==> src/rtl/adder_pkg.sv <==
// Shared types for the 8-bit adder datapath and its downstream sum FIFO.
package adder_pkg;

  localparam int OPERAND_W = 8;
  localparam int SUM_W     = OPERAND_W + 1;

  typedef logic [OPERAND_W-1:0] operand_t;
  typedef logic [SUM_W-1:0]     sum_t;

  // What the FIFO does at one clock edge.
  typedef enum logic [1:0] {
    OP_IDLE = 2'd0,
    OP_PUSH = 2'd1,
    OP_POP  = 2'd2,
    OP_BOTH = 2'd3
  } fifo_op_e;

  localparam logic [15:0] STAT_MAX = 16'hFFFF;

  function automatic fifo_op_e fifo_op(input logic push, input logic pop);
    fifo_op_e op;
    case ({pop, push})
      2'b01:   op = OP_PUSH;
      2'b10:   op = OP_POP;
      2'b11:   op = OP_BOTH;
      default: op = OP_IDLE;
    endcase
    return op;
  endfunction

endpackage

==> src/rtl/adder_sum_fifo_mem.sv <==
// DEPTH x WIDTH register array: synchronous write, asynchronous read, no reset.
module adder_sum_fifo_mem
  import adder_pkg::*;
#(
  parameter int DEPTH = 8,
  parameter int WIDTH = $bits(sum_t),
  parameter int PTR_W = $clog2(DEPTH)
) (
  input  logic             clk,
  input  logic             wr_en,
  input  logic [PTR_W-1:0] wr_addr,
  input  logic [WIDTH-1:0] wr_data,
  input  logic [PTR_W-1:0] rd_addr,
  output logic [WIDTH-1:0] rd_data
);

  logic [WIDTH-1:0] mem [DEPTH];

  always_ff @(posedge clk) begin
    if (wr_en) begin
      mem[wr_addr] <= wr_data;
    end
  end

  assign rd_data = mem[rd_addr];

endmodule

==> src/rtl/adder_sum_fifo.sv <==
// First-word-fall-through FIFO holding adder sums for the consumer.
// Define ADDER_SUM_FIFO_STATS_EN to add the carry_cnt/drop_cnt statistics ports.
module adder_sum_fifo
  import adder_pkg::*;
#(
  parameter int DEPTH = 8,
  parameter int SUM_W = $bits(sum_t),
  parameter int CNT_W = $clog2(DEPTH) + 1
) (
  input  logic             clk,
  input  logic             reset,
  input  logic             in_valid,
  output logic             in_ready,
  input  logic [SUM_W-1:0] sum,
  output logic             out_valid,
  input  logic             out_ready,
  output logic [SUM_W-1:0] out_sum,
  output logic             out_carry,
  output logic [CNT_W-1:0] count,
  output logic             full,
  output logic             empty
`ifdef ADDER_SUM_FIFO_STATS_EN
  ,
  output logic [15:0]      carry_cnt,
  output logic [15:0]      drop_cnt
`endif
);

  localparam int PTR_W = $clog2(DEPTH);

  logic [PTR_W-1:0] wr_ptr;
  logic [PTR_W-1:0] rd_ptr;
  logic [SUM_W-1:0] rd_data;
  logic             push;
  logic             pop;

  assign full      = (count == CNT_W'(DEPTH));
  assign empty     = (count == '0);
  assign in_ready  = !full && !reset;
  assign out_valid = !empty;
  assign push      = in_valid && in_ready;
  assign pop       = out_valid && out_ready;

  // Storage is never reset, so mask it until a real entry is present.
  assign out_sum   = out_valid ? rd_data : '0;
  assign out_carry = out_sum[SUM_W-1];

  adder_sum_fifo_mem #(
    .DEPTH (DEPTH),
    .WIDTH (SUM_W),
    .PTR_W (PTR_W)
  ) u_mem (
    .clk     (clk),
    .wr_en   (push),
    .wr_addr (wr_ptr),
    .wr_data (sum),
    .rd_addr (rd_ptr),
    .rd_data (rd_data)
  );

  always_ff @(posedge clk or posedge reset) begin
    if (reset) begin
      wr_ptr <= '0;
      rd_ptr <= '0;
      count  <= '0;
    end else begin
      if (push) begin
        wr_ptr <= wr_ptr + PTR_W'(1);
      end
      if (pop) begin
        rd_ptr <= rd_ptr + PTR_W'(1);
      end
      case (fifo_op(push, pop))
        OP_PUSH: count <= count + CNT_W'(1);
        OP_POP:  count <= count - CNT_W'(1);
        default: count <= count;
      endcase
    end
  end

`ifdef ADDER_SUM_FIFO_STATS_EN
  // Both counters stick at all-ones rather than wrapping.
  always_ff @(posedge clk or posedge reset) begin
    if (reset) begin
      carry_cnt <= '0;
      drop_cnt  <= '0;
    end else begin
      if (push && sum[SUM_W-1] && (carry_cnt != STAT_MAX)) begin
        carry_cnt <= carry_cnt + 16'd1;
      end
      if (in_valid && full && (drop_cnt != STAT_MAX)) begin
        drop_cnt <= drop_cnt + 16'd1;
      end
    end
  end
`else
  // Statistics build option disabled: no counters exist.
`endif

endmodule

==> config.mk <==
export PLATFORM = ihp-sg13g2
export DESIGN_NAME = adder_sum_fifo
export DESIGN_NICKNAME = d
export VERILOG_FILES = /design/src/rtl/adder_pkg.sv /design/src/rtl/adder_sum_fifo_mem.sv /design/src/rtl/adder_sum_fifo.sv
export SDC_FILE = /design/constraint.sdc
export NUM_CORES = 1
export LEC_CHECK = 0
export BUFFER_PORTS_ARGS = -buffer_cell sg13g2_buf_2
export CORE_MARGIN = 35
export CORE_UTILIZATION = 59
export DETAILED_ROUTE_END_ITERATION = 6
export GPL_ROUTABILITY_DRIVEN = 0
export MAX_ROUTING_LAYER = Metal4
export PLACE_DENSITY = 0.83
export SLEW_MARGIN = 20
export SYNTH_ARGS = -nofsm -noshare
export SYNTH_HDL_FRONTEND = slang
export SYNTH_SLANG_ARGS = --single-unit
==> constraint.sdc <==
create_clock -name clk -period 1.3 [get_ports clk]
set_input_delay 0.065 -clock clk [delete_from_list [all_inputs] [get_ports clk]]
set_output_delay 0.065 -clock clk [all_outputs]
set_load 0.01 [all_outputs]
==> ihp-sg13g2_excerpts/config.mk <==
# Some lines of ihp-sg13g2/config.mk
# A value set with ?= is a default, which the design's own settings replace.
export DONT_USE_CELLS += \
sg13g2_lgcp_1 \
sg13g2_sighold \
sg13g2_slgcp_1 \
sg13g2_dfrbp_2
export MIN_ROUTING_LAYER    ?= Metal2
export MAX_ROUTING_LAYER    ?= Metal5
==> ihp-sg13g2_excerpts/tech.lef <==
# Some lines of ihp-sg13g2/lef/sg13g2_tech.lef
LAYER Metal1
  TYPE ROUTING ;
  DIRECTION HORIZONTAL ;
  PITCH 0.42 ;
  WIDTH 0.16 ;
END Metal1
LAYER Metal2
  TYPE ROUTING ;
  DIRECTION VERTICAL ;
  PITCH 0.48 ;
  WIDTH 0.20 ;
END Metal2
LAYER Metal3
  TYPE ROUTING ;
  DIRECTION HORIZONTAL ;
  PITCH 0.42 ;
  WIDTH 0.20 ;
END Metal3
LAYER Metal4
  TYPE ROUTING ;
  DIRECTION VERTICAL ;
  PITCH 0.48 ;
  WIDTH 0.20 ;
END Metal4
LAYER Metal5
  TYPE ROUTING ;
  DIRECTION HORIZONTAL ;
  PITCH 0.42 ;
  WIDTH 0.20 ;
END Metal5
# Some lines of ihp-sg13g2/lef/sg13g2_stdcell.lef
SITE CoreSite
  CLASS CORE ;
  SIZE 0.48 BY 3.78 ;
END CoreSite
==> ihp-sg13g2_excerpts/setRC.tcl <==
# Some lines of ihp-sg13g2/setRC.tcl
# Resistance in kohm and capacitance in pF, per um of wire. Final timing uses extracted values instead.
set_layer_rc -layer Metal2 -resistance 2.53519E-03 -capacitance 1.69121E-04
set_layer_rc -layer Metal3 -resistance 1.54329E-03 -capacitance 1.82832E-04
set_layer_rc -layer Metal4 -resistance 6.31424E-04 -capacitance 1.66454E-04
set_layer_rc -layer Metal5 -resistance 6.84051E-04 -capacitance 8.57431E-05
set_wire_rc -signal -resistance 2.07259E-03 -capacitance 1.73072E-04
set_wire_rc -clock -resistance 2.48603E-03 -capacitance 1.44812E-04
==> ihp-sg13g2_excerpts/cells.lib <==
/* Parts of the Liberty data used for synthesis and timing (excerpt, values as in the source). It
   holds, for a selection of cell families, the type with the most instances after synthesis. It
   also covers part of the worst setup path after synthesis. Some of that path's arcs have their
   delay table, in full. Other cells, attributes and tables are omitted. */
/* ihp-sg13g2/lib/sg13g2_stdcell_typ_1p20V_25C.lib */
library (sg13g2_stdcell_typ_1p20V_25C) {
  delay_model : table_lookup;
  capacitive_load_unit (1,pf);
  leakage_power_unit : "1pW";
  time_unit : "1ns";
  voltage_unit : "1V";
  input_threshold_pct_fall : 50;
  input_threshold_pct_rise : 50;
  nom_temperature : 25;
  nom_voltage : 1.2;
  output_threshold_pct_fall : 50;
  output_threshold_pct_rise : 50;
  slew_lower_threshold_pct_fall : 20;
  slew_lower_threshold_pct_rise : 20;
  slew_upper_threshold_pct_fall : 80;
  slew_upper_threshold_pct_rise : 80;
  operating_conditions (sg13g2_stdcell_typ_1p20V_25C) {
    process : 1;
    temperature : 25;
    voltage : 1.2;
  }
  lu_table_template (TIMING_DELAY_7x7ds1) {
    variable_1 : input_net_transition;
    variable_2 : total_output_net_capacitance;
  }
  cell (sg13g2_a22oi_1) {
    area : 10.8486;
    cell_leakage_power : 138.865;
    pin (Y) {
      direction : "output";
      function : "!((A1*A2)+(B1*B2))";
      max_capacitance : 0.3;
    }
    pin (A1) {
      direction : "input";
      capacitance : 0.00310361;
    }
    pin (A2) {
      direction : "input";
      capacitance : 0.00309569;
    }
    pin (B1) {
      direction : "input";
      capacitance : 0.00303787;
    }
    pin (B2) {
      direction : "input";
      capacitance : 0.00301539;
    }
  }
  cell (sg13g2_buf_8) {
    area : 23.5872;
    pin (X) {
      direction : "output";
      function : "A";
      max_capacitance : 2.4;
      timing () {
        related_pin : "A";
        timing_sense : positive_unate;
        timing_type : combinational;
        cell_rise (TIMING_DELAY_7x7ds1) {
          index_1 ("0.0186, 0.0966, 0.174, 0.3294, 0.6408, 1.263, 2.5074");
          index_2 ("0.001, 0.1872, 0.312, 0.5184, 0.864, 1.44, 2.4");
          values ( \
            "0.0558704, 0.128711, 0.172578, 0.244419, 0.365035, 0.565099, 0.898737", \
            "0.0936785, 0.167695, 0.211413, 0.283443, 0.403843, 0.604508, 0.938082", \
            "0.118276, 0.194256, 0.23788, 0.309986, 0.430223, 0.630608, 0.964049", \
            "0.153844, 0.234287, 0.277558, 0.348997, 0.468887, 0.668695, 1.00243", \
            "0.202884, 0.292883, 0.335451, 0.406911, 0.526009, 0.725633, 1.05896", \
            "0.269509, 0.377137, 0.419155, 0.489546, 0.608051, 0.806617, 1.13888", \
            "0.359444, 0.487487, 0.536873, 0.606497, 0.725066, 0.923544, 1.25452" \
          );
        }
      }
    }
    pin (A) {
      direction : "input";
      capacitance : 0.00856578;
    }
  }
  cell (sg13g2_dfrbpq_1) {
    area : 48.9888;
    cell_leakage_power : 510.516;
    pin (Q) {
      direction : "output";
      function : "IQ";
      max_capacitance : 0.3;
    }
    pin (CLK) {
      direction : "input";
      capacitance : 0.00276968;
    }
    pin (D) {
      direction : "input";
      capacitance : 0.00141962;
    }
    pin (RESET_B) {
      direction : "input";
      capacitance : 0.00508666;
    }
    ff (IQ,IQN) {
      clear : "RESET_B'";
      clocked_on : "CLK";
      next_state : "D";
    }
  }
  cell (sg13g2_mux2_1) {
    area : 18.144;
    cell_leakage_power : 246.339;
    pin (X) {
      direction : "output";
      function : "(!S*A0)+(S*A1)";
      max_capacitance : 0.3;
    }
    pin (A0) {
      direction : "input";
      capacitance : 0.00278055;
    }
    pin (A1) {
      direction : "input";
      capacitance : 0.00288461;
    }
    pin (S) {
      direction : "input";
      capacitance : 0.00505031;
    }
  }
  cell (sg13g2_nand2b_1) {
    area : 9.072;
    cell_leakage_power : 128.618;
    pin (Y) {
      direction : "output";
      function : "!(!A_N*B)";
      max_capacitance : 0.3;
    }
    pin (A_N) {
      direction : "input";
      capacitance : 0.00224218;
    }
    pin (B) {
      direction : "input";
      capacitance : 0.00302537;
    }
  }
  cell (sg13g2_nor3_2) {
    area : 16.3296;
    pin (Y) {
      direction : "output";
      function : "!(A+B+C)";
      max_capacitance : 0.6;
      timing () {
        related_pin : "B";
        timing_sense : negative_unate;
        timing_type : combinational;
        cell_fall (TIMING_DELAY_7x7ds1) {
          index_1 ("0.0186, 0.0966, 0.174, 0.3294, 0.6408, 1.263, 2.5074");
          index_2 ("0.001, 0.0468, 0.078, 0.1296, 0.216, 0.36, 0.6");
          values ( \
            "0.0259962, 0.0790378, 0.113762, 0.17102, 0.266748, 0.426286, 0.691721", \
            "0.0530125, 0.125909, 0.163097, 0.221231, 0.31699, 0.476251, 0.741871", \
            "0.0680966, 0.161696, 0.204908, 0.267986, 0.366034, 0.525532, 0.790942", \
            "0.0881933, 0.215769, 0.270692, 0.346734, 0.456017, 0.622074, 0.888127", \
            "0.114491, 0.29494, 0.369911, 0.469664, 0.605966, 0.797728, 1.08146", \
            "0.145572, 0.404709, 0.511301, 0.648765, 0.833928, 1.07817, 1.41653", \
            "0.178473, 0.542892, 0.699736, 0.90064, 1.15677, 1.49532, 1.93762" \
          );
        }
      }
    }
    pin (A) {
      direction : "input";
      capacitance : 0.00575969;
    }
    pin (B) {
      direction : "input";
      capacitance : 0.0057518;
    }
    pin (C) {
      direction : "input";
      capacitance : 0.00557185;
    }
  }
  cell (sg13g2_o21ai_1) {
    area : 9.072;
    cell_leakage_power : 126.64;
    pin (Y) {
      direction : "output";
      function : "!((A1+A2)*B1)";
      max_capacitance : 0.3;
    }
    pin (A1) {
      direction : "input";
      capacitance : 0.00337155;
    }
    pin (A2) {
      direction : "input";
      capacitance : 0.0033406;
    }
    pin (B1) {
      direction : "input";
      capacitance : 0.00320963;
    }
  }
}
## Use of the excerpt's cells after synthesis

Instances and area:

| cell type | count | area of all instances (um^2) |
|---|---|---|
| dfrbpq_1 | 82 | 4017.1 |
| mux2_1 | 73 | 1324.5 |
| o21ai_1 | 40 | 362.9 |
| nand2b_1 | 36 | 326.6 |
| a22oi_1 | 18 | 195.3 |
| buf_8 | 6 | 141.5 |
| nor3_2 | 2 | 32.7 |
| other types (25) | 86 | 898.1 |
| all cells | 343 | 7298.7 |

## Cell delays on the worst setup path before layout

OpenSTA, ideal clock, no wires.

| start of the path | value |
|---|---|
| path kind | reg2reg |
| launch clock arrival | 0.0000 ns |

Arc by arc:

| cell type | pins | edge in and out | slew at the input (ns) | fanout | load (pF) | cell delay (ns) | arrival at the output (ns) |
|---|---|---|---|---|---|---|---|
| dfrbpq_1 | CLK -> Q | rise -> rise | 0.0000 | 2 | 0.0187 | 0.1988 | 0.1988 |
| buf_8 | A -> X | rise -> rise | 0.0851 | 9 | 0.0288 | 0.0992 | 0.2980 |
| nor3_2 | B -> Y | rise -> fall | 0.0307 | 3 | 0.0112 | 0.0427 | 0.3407 |
| a21o_1 | A2 -> X | fall -> fall | 0.0465 | 1 | 0.0084 | 0.1332 | 0.4739 |
| buf_8 | A -> X | fall -> fall | 0.0436 | 7 | 0.0333 | 0.0864 | 0.5603 |
| nor4_2 | D -> Y | fall -> rise | 0.0288 | 1 | 0.0087 | 0.1122 | 0.6725 |
| buf_8 | A -> X | rise -> rise | 0.1387 | 9 | 0.0459 | 0.1252 | 0.7976 |
| mux2_1 | S -> X | rise -> fall | 0.0410 | 1 | 0.0014 | 0.1495 | 0.9471 |

| at the end point | value |
|---|---|
| arrival | 0.9471 ns |
| data required time | 1.1784 ns |
| setup slack | 0.2312 ns |

==> flow_summary.ini <==
[routing]
drt_iter0_drc = 180
vias_per_cell = 5.821
dr.pass1.iters = 4
drcViolationCount = 0
vias = 2957
wl_um = 13560
ant_nets = 0
wl_per_cell_um = 26.69

[worst_setup_path]
worstSetupPathType = flip-flop to output pin
start_kind = flip-flop
cp-end-kind = output pin
crit_path_start = rd_ptr[1]
cp_max_fo = 7
rr_startpoint = count[2]
cp.required_ns = 1.24
crit_arrival_ns = 1.26

[logic_synthesis]
synth.distinct_cells = 32
synth_cells = 343
syn_area_um2 = 7299
ys_warn_count = 1
ys_seq_area_frac = 0.5504
synth_flop_cell = dfrbpq_1
avgSynthCellArea_um2 = 21.28
ys_ff_latch = 82

[floorplanning]
core_um2 = 11740
ios = 31
tap_cells = 0
initial_core_util = 0.6220
fp-row-count = 28
dieArea_um2 = 32840
die_w_um = 181.2
die_h_um = 181.2

[finish]
final_area_um2 = 8961
final_layout_size_suffix_gt1_frac = 0.1535
fin_cells = 508
antenna_cells = 0
syn_to_final_growth_pct = 22.77
fill_cells = 443
nets = 509
post-route-util = 0.7636

[min_path]
hold_path.class = input pin to flip-flop
min_from = out_ready

[sta]
post-route-period-util = 1.018
slew-limit-headroom = 0.8990
min_period_ns = 1.323
grt_setup_unrepaired = yes
finalMaxSlewViolations = 0
finClkSkew_ns = 0.002730
clock.fmax_mhz = 755.9
setup_viol = 3
hold_viol_final = 0
drv_fanout = 1
fin_ws_ns = -0.02287
setup-tns-final_ns = -0.04501
tightest_slew_ns = 0.2533

[global_routing]
grt_usage = 0.07358
grt_pass1_vias = 3037
grt_pass1_wl_um = 20060
gr-total-overflow = 0
grt_max_degree = 17
antenna_found_initial = 0

[clock_network]
clock_path_buffers = 2
path_clk_slew_ns = 0.04
cts_tree = built
insertion_delay_ns = 0.34
cts_buffers = 17
htreeDepth = 4
cts_sinks = 82
root_buffer = buf_4

[pwr]
power.density_nw_per_um2 = 1203
power_switching_uw = 2791
p_int_uw = 7992
leakage_uw = 0.2457
irDropWorstVdd_mv = 13.02
p_comb_frac = 0.329
switching_share = 0.2588
seqPwrFrac = 0.521
clkPwrFrac = 0.150

[place]
place_area_um2 = 8099
hpwlAfterDp_um = 9464
dp_slack_ns = -0.01864
portBuffers = 30
dp_cells = 459

[status]
status = finished, violations left
violations = max-fanout violations, negative setup slack

[run]
maxCapViolCount = 0
[logic make-up (layout without fill, tap and decap cells)]
family                    after synthesis  in the layout  synth area share
muxes                                  73             73            0.1815
buffers and inverters                  34            128           0.05046
xor gates and xnor gates                7              7           0.01392
DFF                                    82             82            0.5504
AOI/OAI and AO/OA                      69             69           0.09313
and+or+nand+nor                        77             77            0.1096
other                                   1             72         0.0009944
[per-stage QoR]
step | power (uW) | hold slack, ns
2_1_floorplan | 7715 | 0.1676
3_3_place_gp | 8638 | 0.3030
3_5_place_dp | 8786 | 0.3075
4_1_cts | 10690 | 0.002024
5_1_grt | 11320 | 0.02813
6_report | 10780 | 0.02363
[per-layer routing]
metal	track usage	routed length, um	vias up	part of all wire
Metal3	0.08162	5508	124	0.41
Metal2	0.1309	7116	1304	0.52
Metal5	-	0	-	0
Metal1	-	-	1529	-
Metal4	0.006157	936	0	0.069
[sequential cells by signal, indices dropped and copies added, names as in the netlist]
register / flops
rd_ptr: 3
count: 4
u_mem.mem: 72
wr_ptr: 3
[power by group through the flow]
stage          Combinational [uW]  Clock, uW  Sequential (uW)
5_1_grt                      3870       1750             5700
2_1_floorplan                2300          0             5410
6_report                     3540       1620             5620
3_5_place_dp                 3160          0             5630
3_3_place_gp                 3060          0             5570
4_1_cts                      3450       1650             5590
[final timing paths]
kind	to	depth (start not counted)	slack [ns]
setup / recovery	out_carry	6	-0.02
hold / removal	count[3]	4	0.02
setup reg to reg	u_mem.mem[6][3]	5	0.06
hold reg to reg	u_mem.mem[7][1]	1	0.31
max in group asynchronous	rd_ptr[0]	4	0.63
min in group asynchronous	count[2]	3	0.39
[cell usage after synthesis, drive strengths merged (2+ instances only)]
| cell type | instances | area (um^2) |
|---|---|---|
| a21oi | 7 | 68.95 |
| nand2b | 37 | 341.1 |
| xnor2 | 6 | 87.09 |
| buf | 27 | 330.2 |
| nor2 | 4 | 29.03 |
| a22oi | 18 | 195.3 |
| dfrbpq | 82 | 4017 |
| a21o | 3 | 38.10 |
| o21ai | 40 | 362.9 |
| nand4 | 6 | 65.32 |
| mux2 | 73 | 1325 |
| and2 | 2 | 18.14 |
| nand2 | 4 | 29.03 |
| inv | 7 | 38.10 |
| nor4 | 3 | 65.32 |
| and3 | 9 | 114.3 |
| nor2b | 3 | 27.22 |
| nor3 | 4 | 50.80 |
[cells in the final DEF, fill, tap and decap left out, drive strengths merged, types with 2 or more instances in the layout]
cell and count:
tiehi 72, nor4 3, o21ai 40, nand2b 37, dlygate4sd3 11, a22oi 18
nor2 4, inv 21, nor2b 3, dfrbpq 82, nand2 4, and2 2
a21o 3, mux2 73, and3 9, nand4 6, nor3 4, xnor2 6
a21oi 7, buf 96
[critical path: stages, from the launching register on]
cell,delay (ns)
dfrbpq_2,0.20
buf_4,0.13
buf_4,0.12
o21ai_1,0.08
a22oi_1,0.11
and3_1,0.16
buf_2,0.11
[timing repair]
action,4_1_cts,5_1_grt
resized for setup,23,9
pin swaps,4,6
setup endpoints to repair,12,10
hold endpoints to repair,72,3
setup buffers,6,2
hold buffers,10,1
gates cloned,0,0
[area by class of cell]
| cell class | instances | area (um^2) | share of cell area |
|---|---|---|---|
| Multi-Input combinational cell | 226 | 2919 | 0.3258 |
| Clock buffer | 17 | 391.9 | 0.04373 |
| Inverter | 7 | 38.10 | 0.004252 |
| Timing Repair Buffer | 90 | 990.7 | 0.1105 |
| Tie cell | 72 | 522.5 | 0.05831 |
| Clock inverter | 14 | 76.20 | 0.008504 |
| Sequential cell | 82 | 4023 | 0.4489 |
Power figures use the tool's default switching activity.
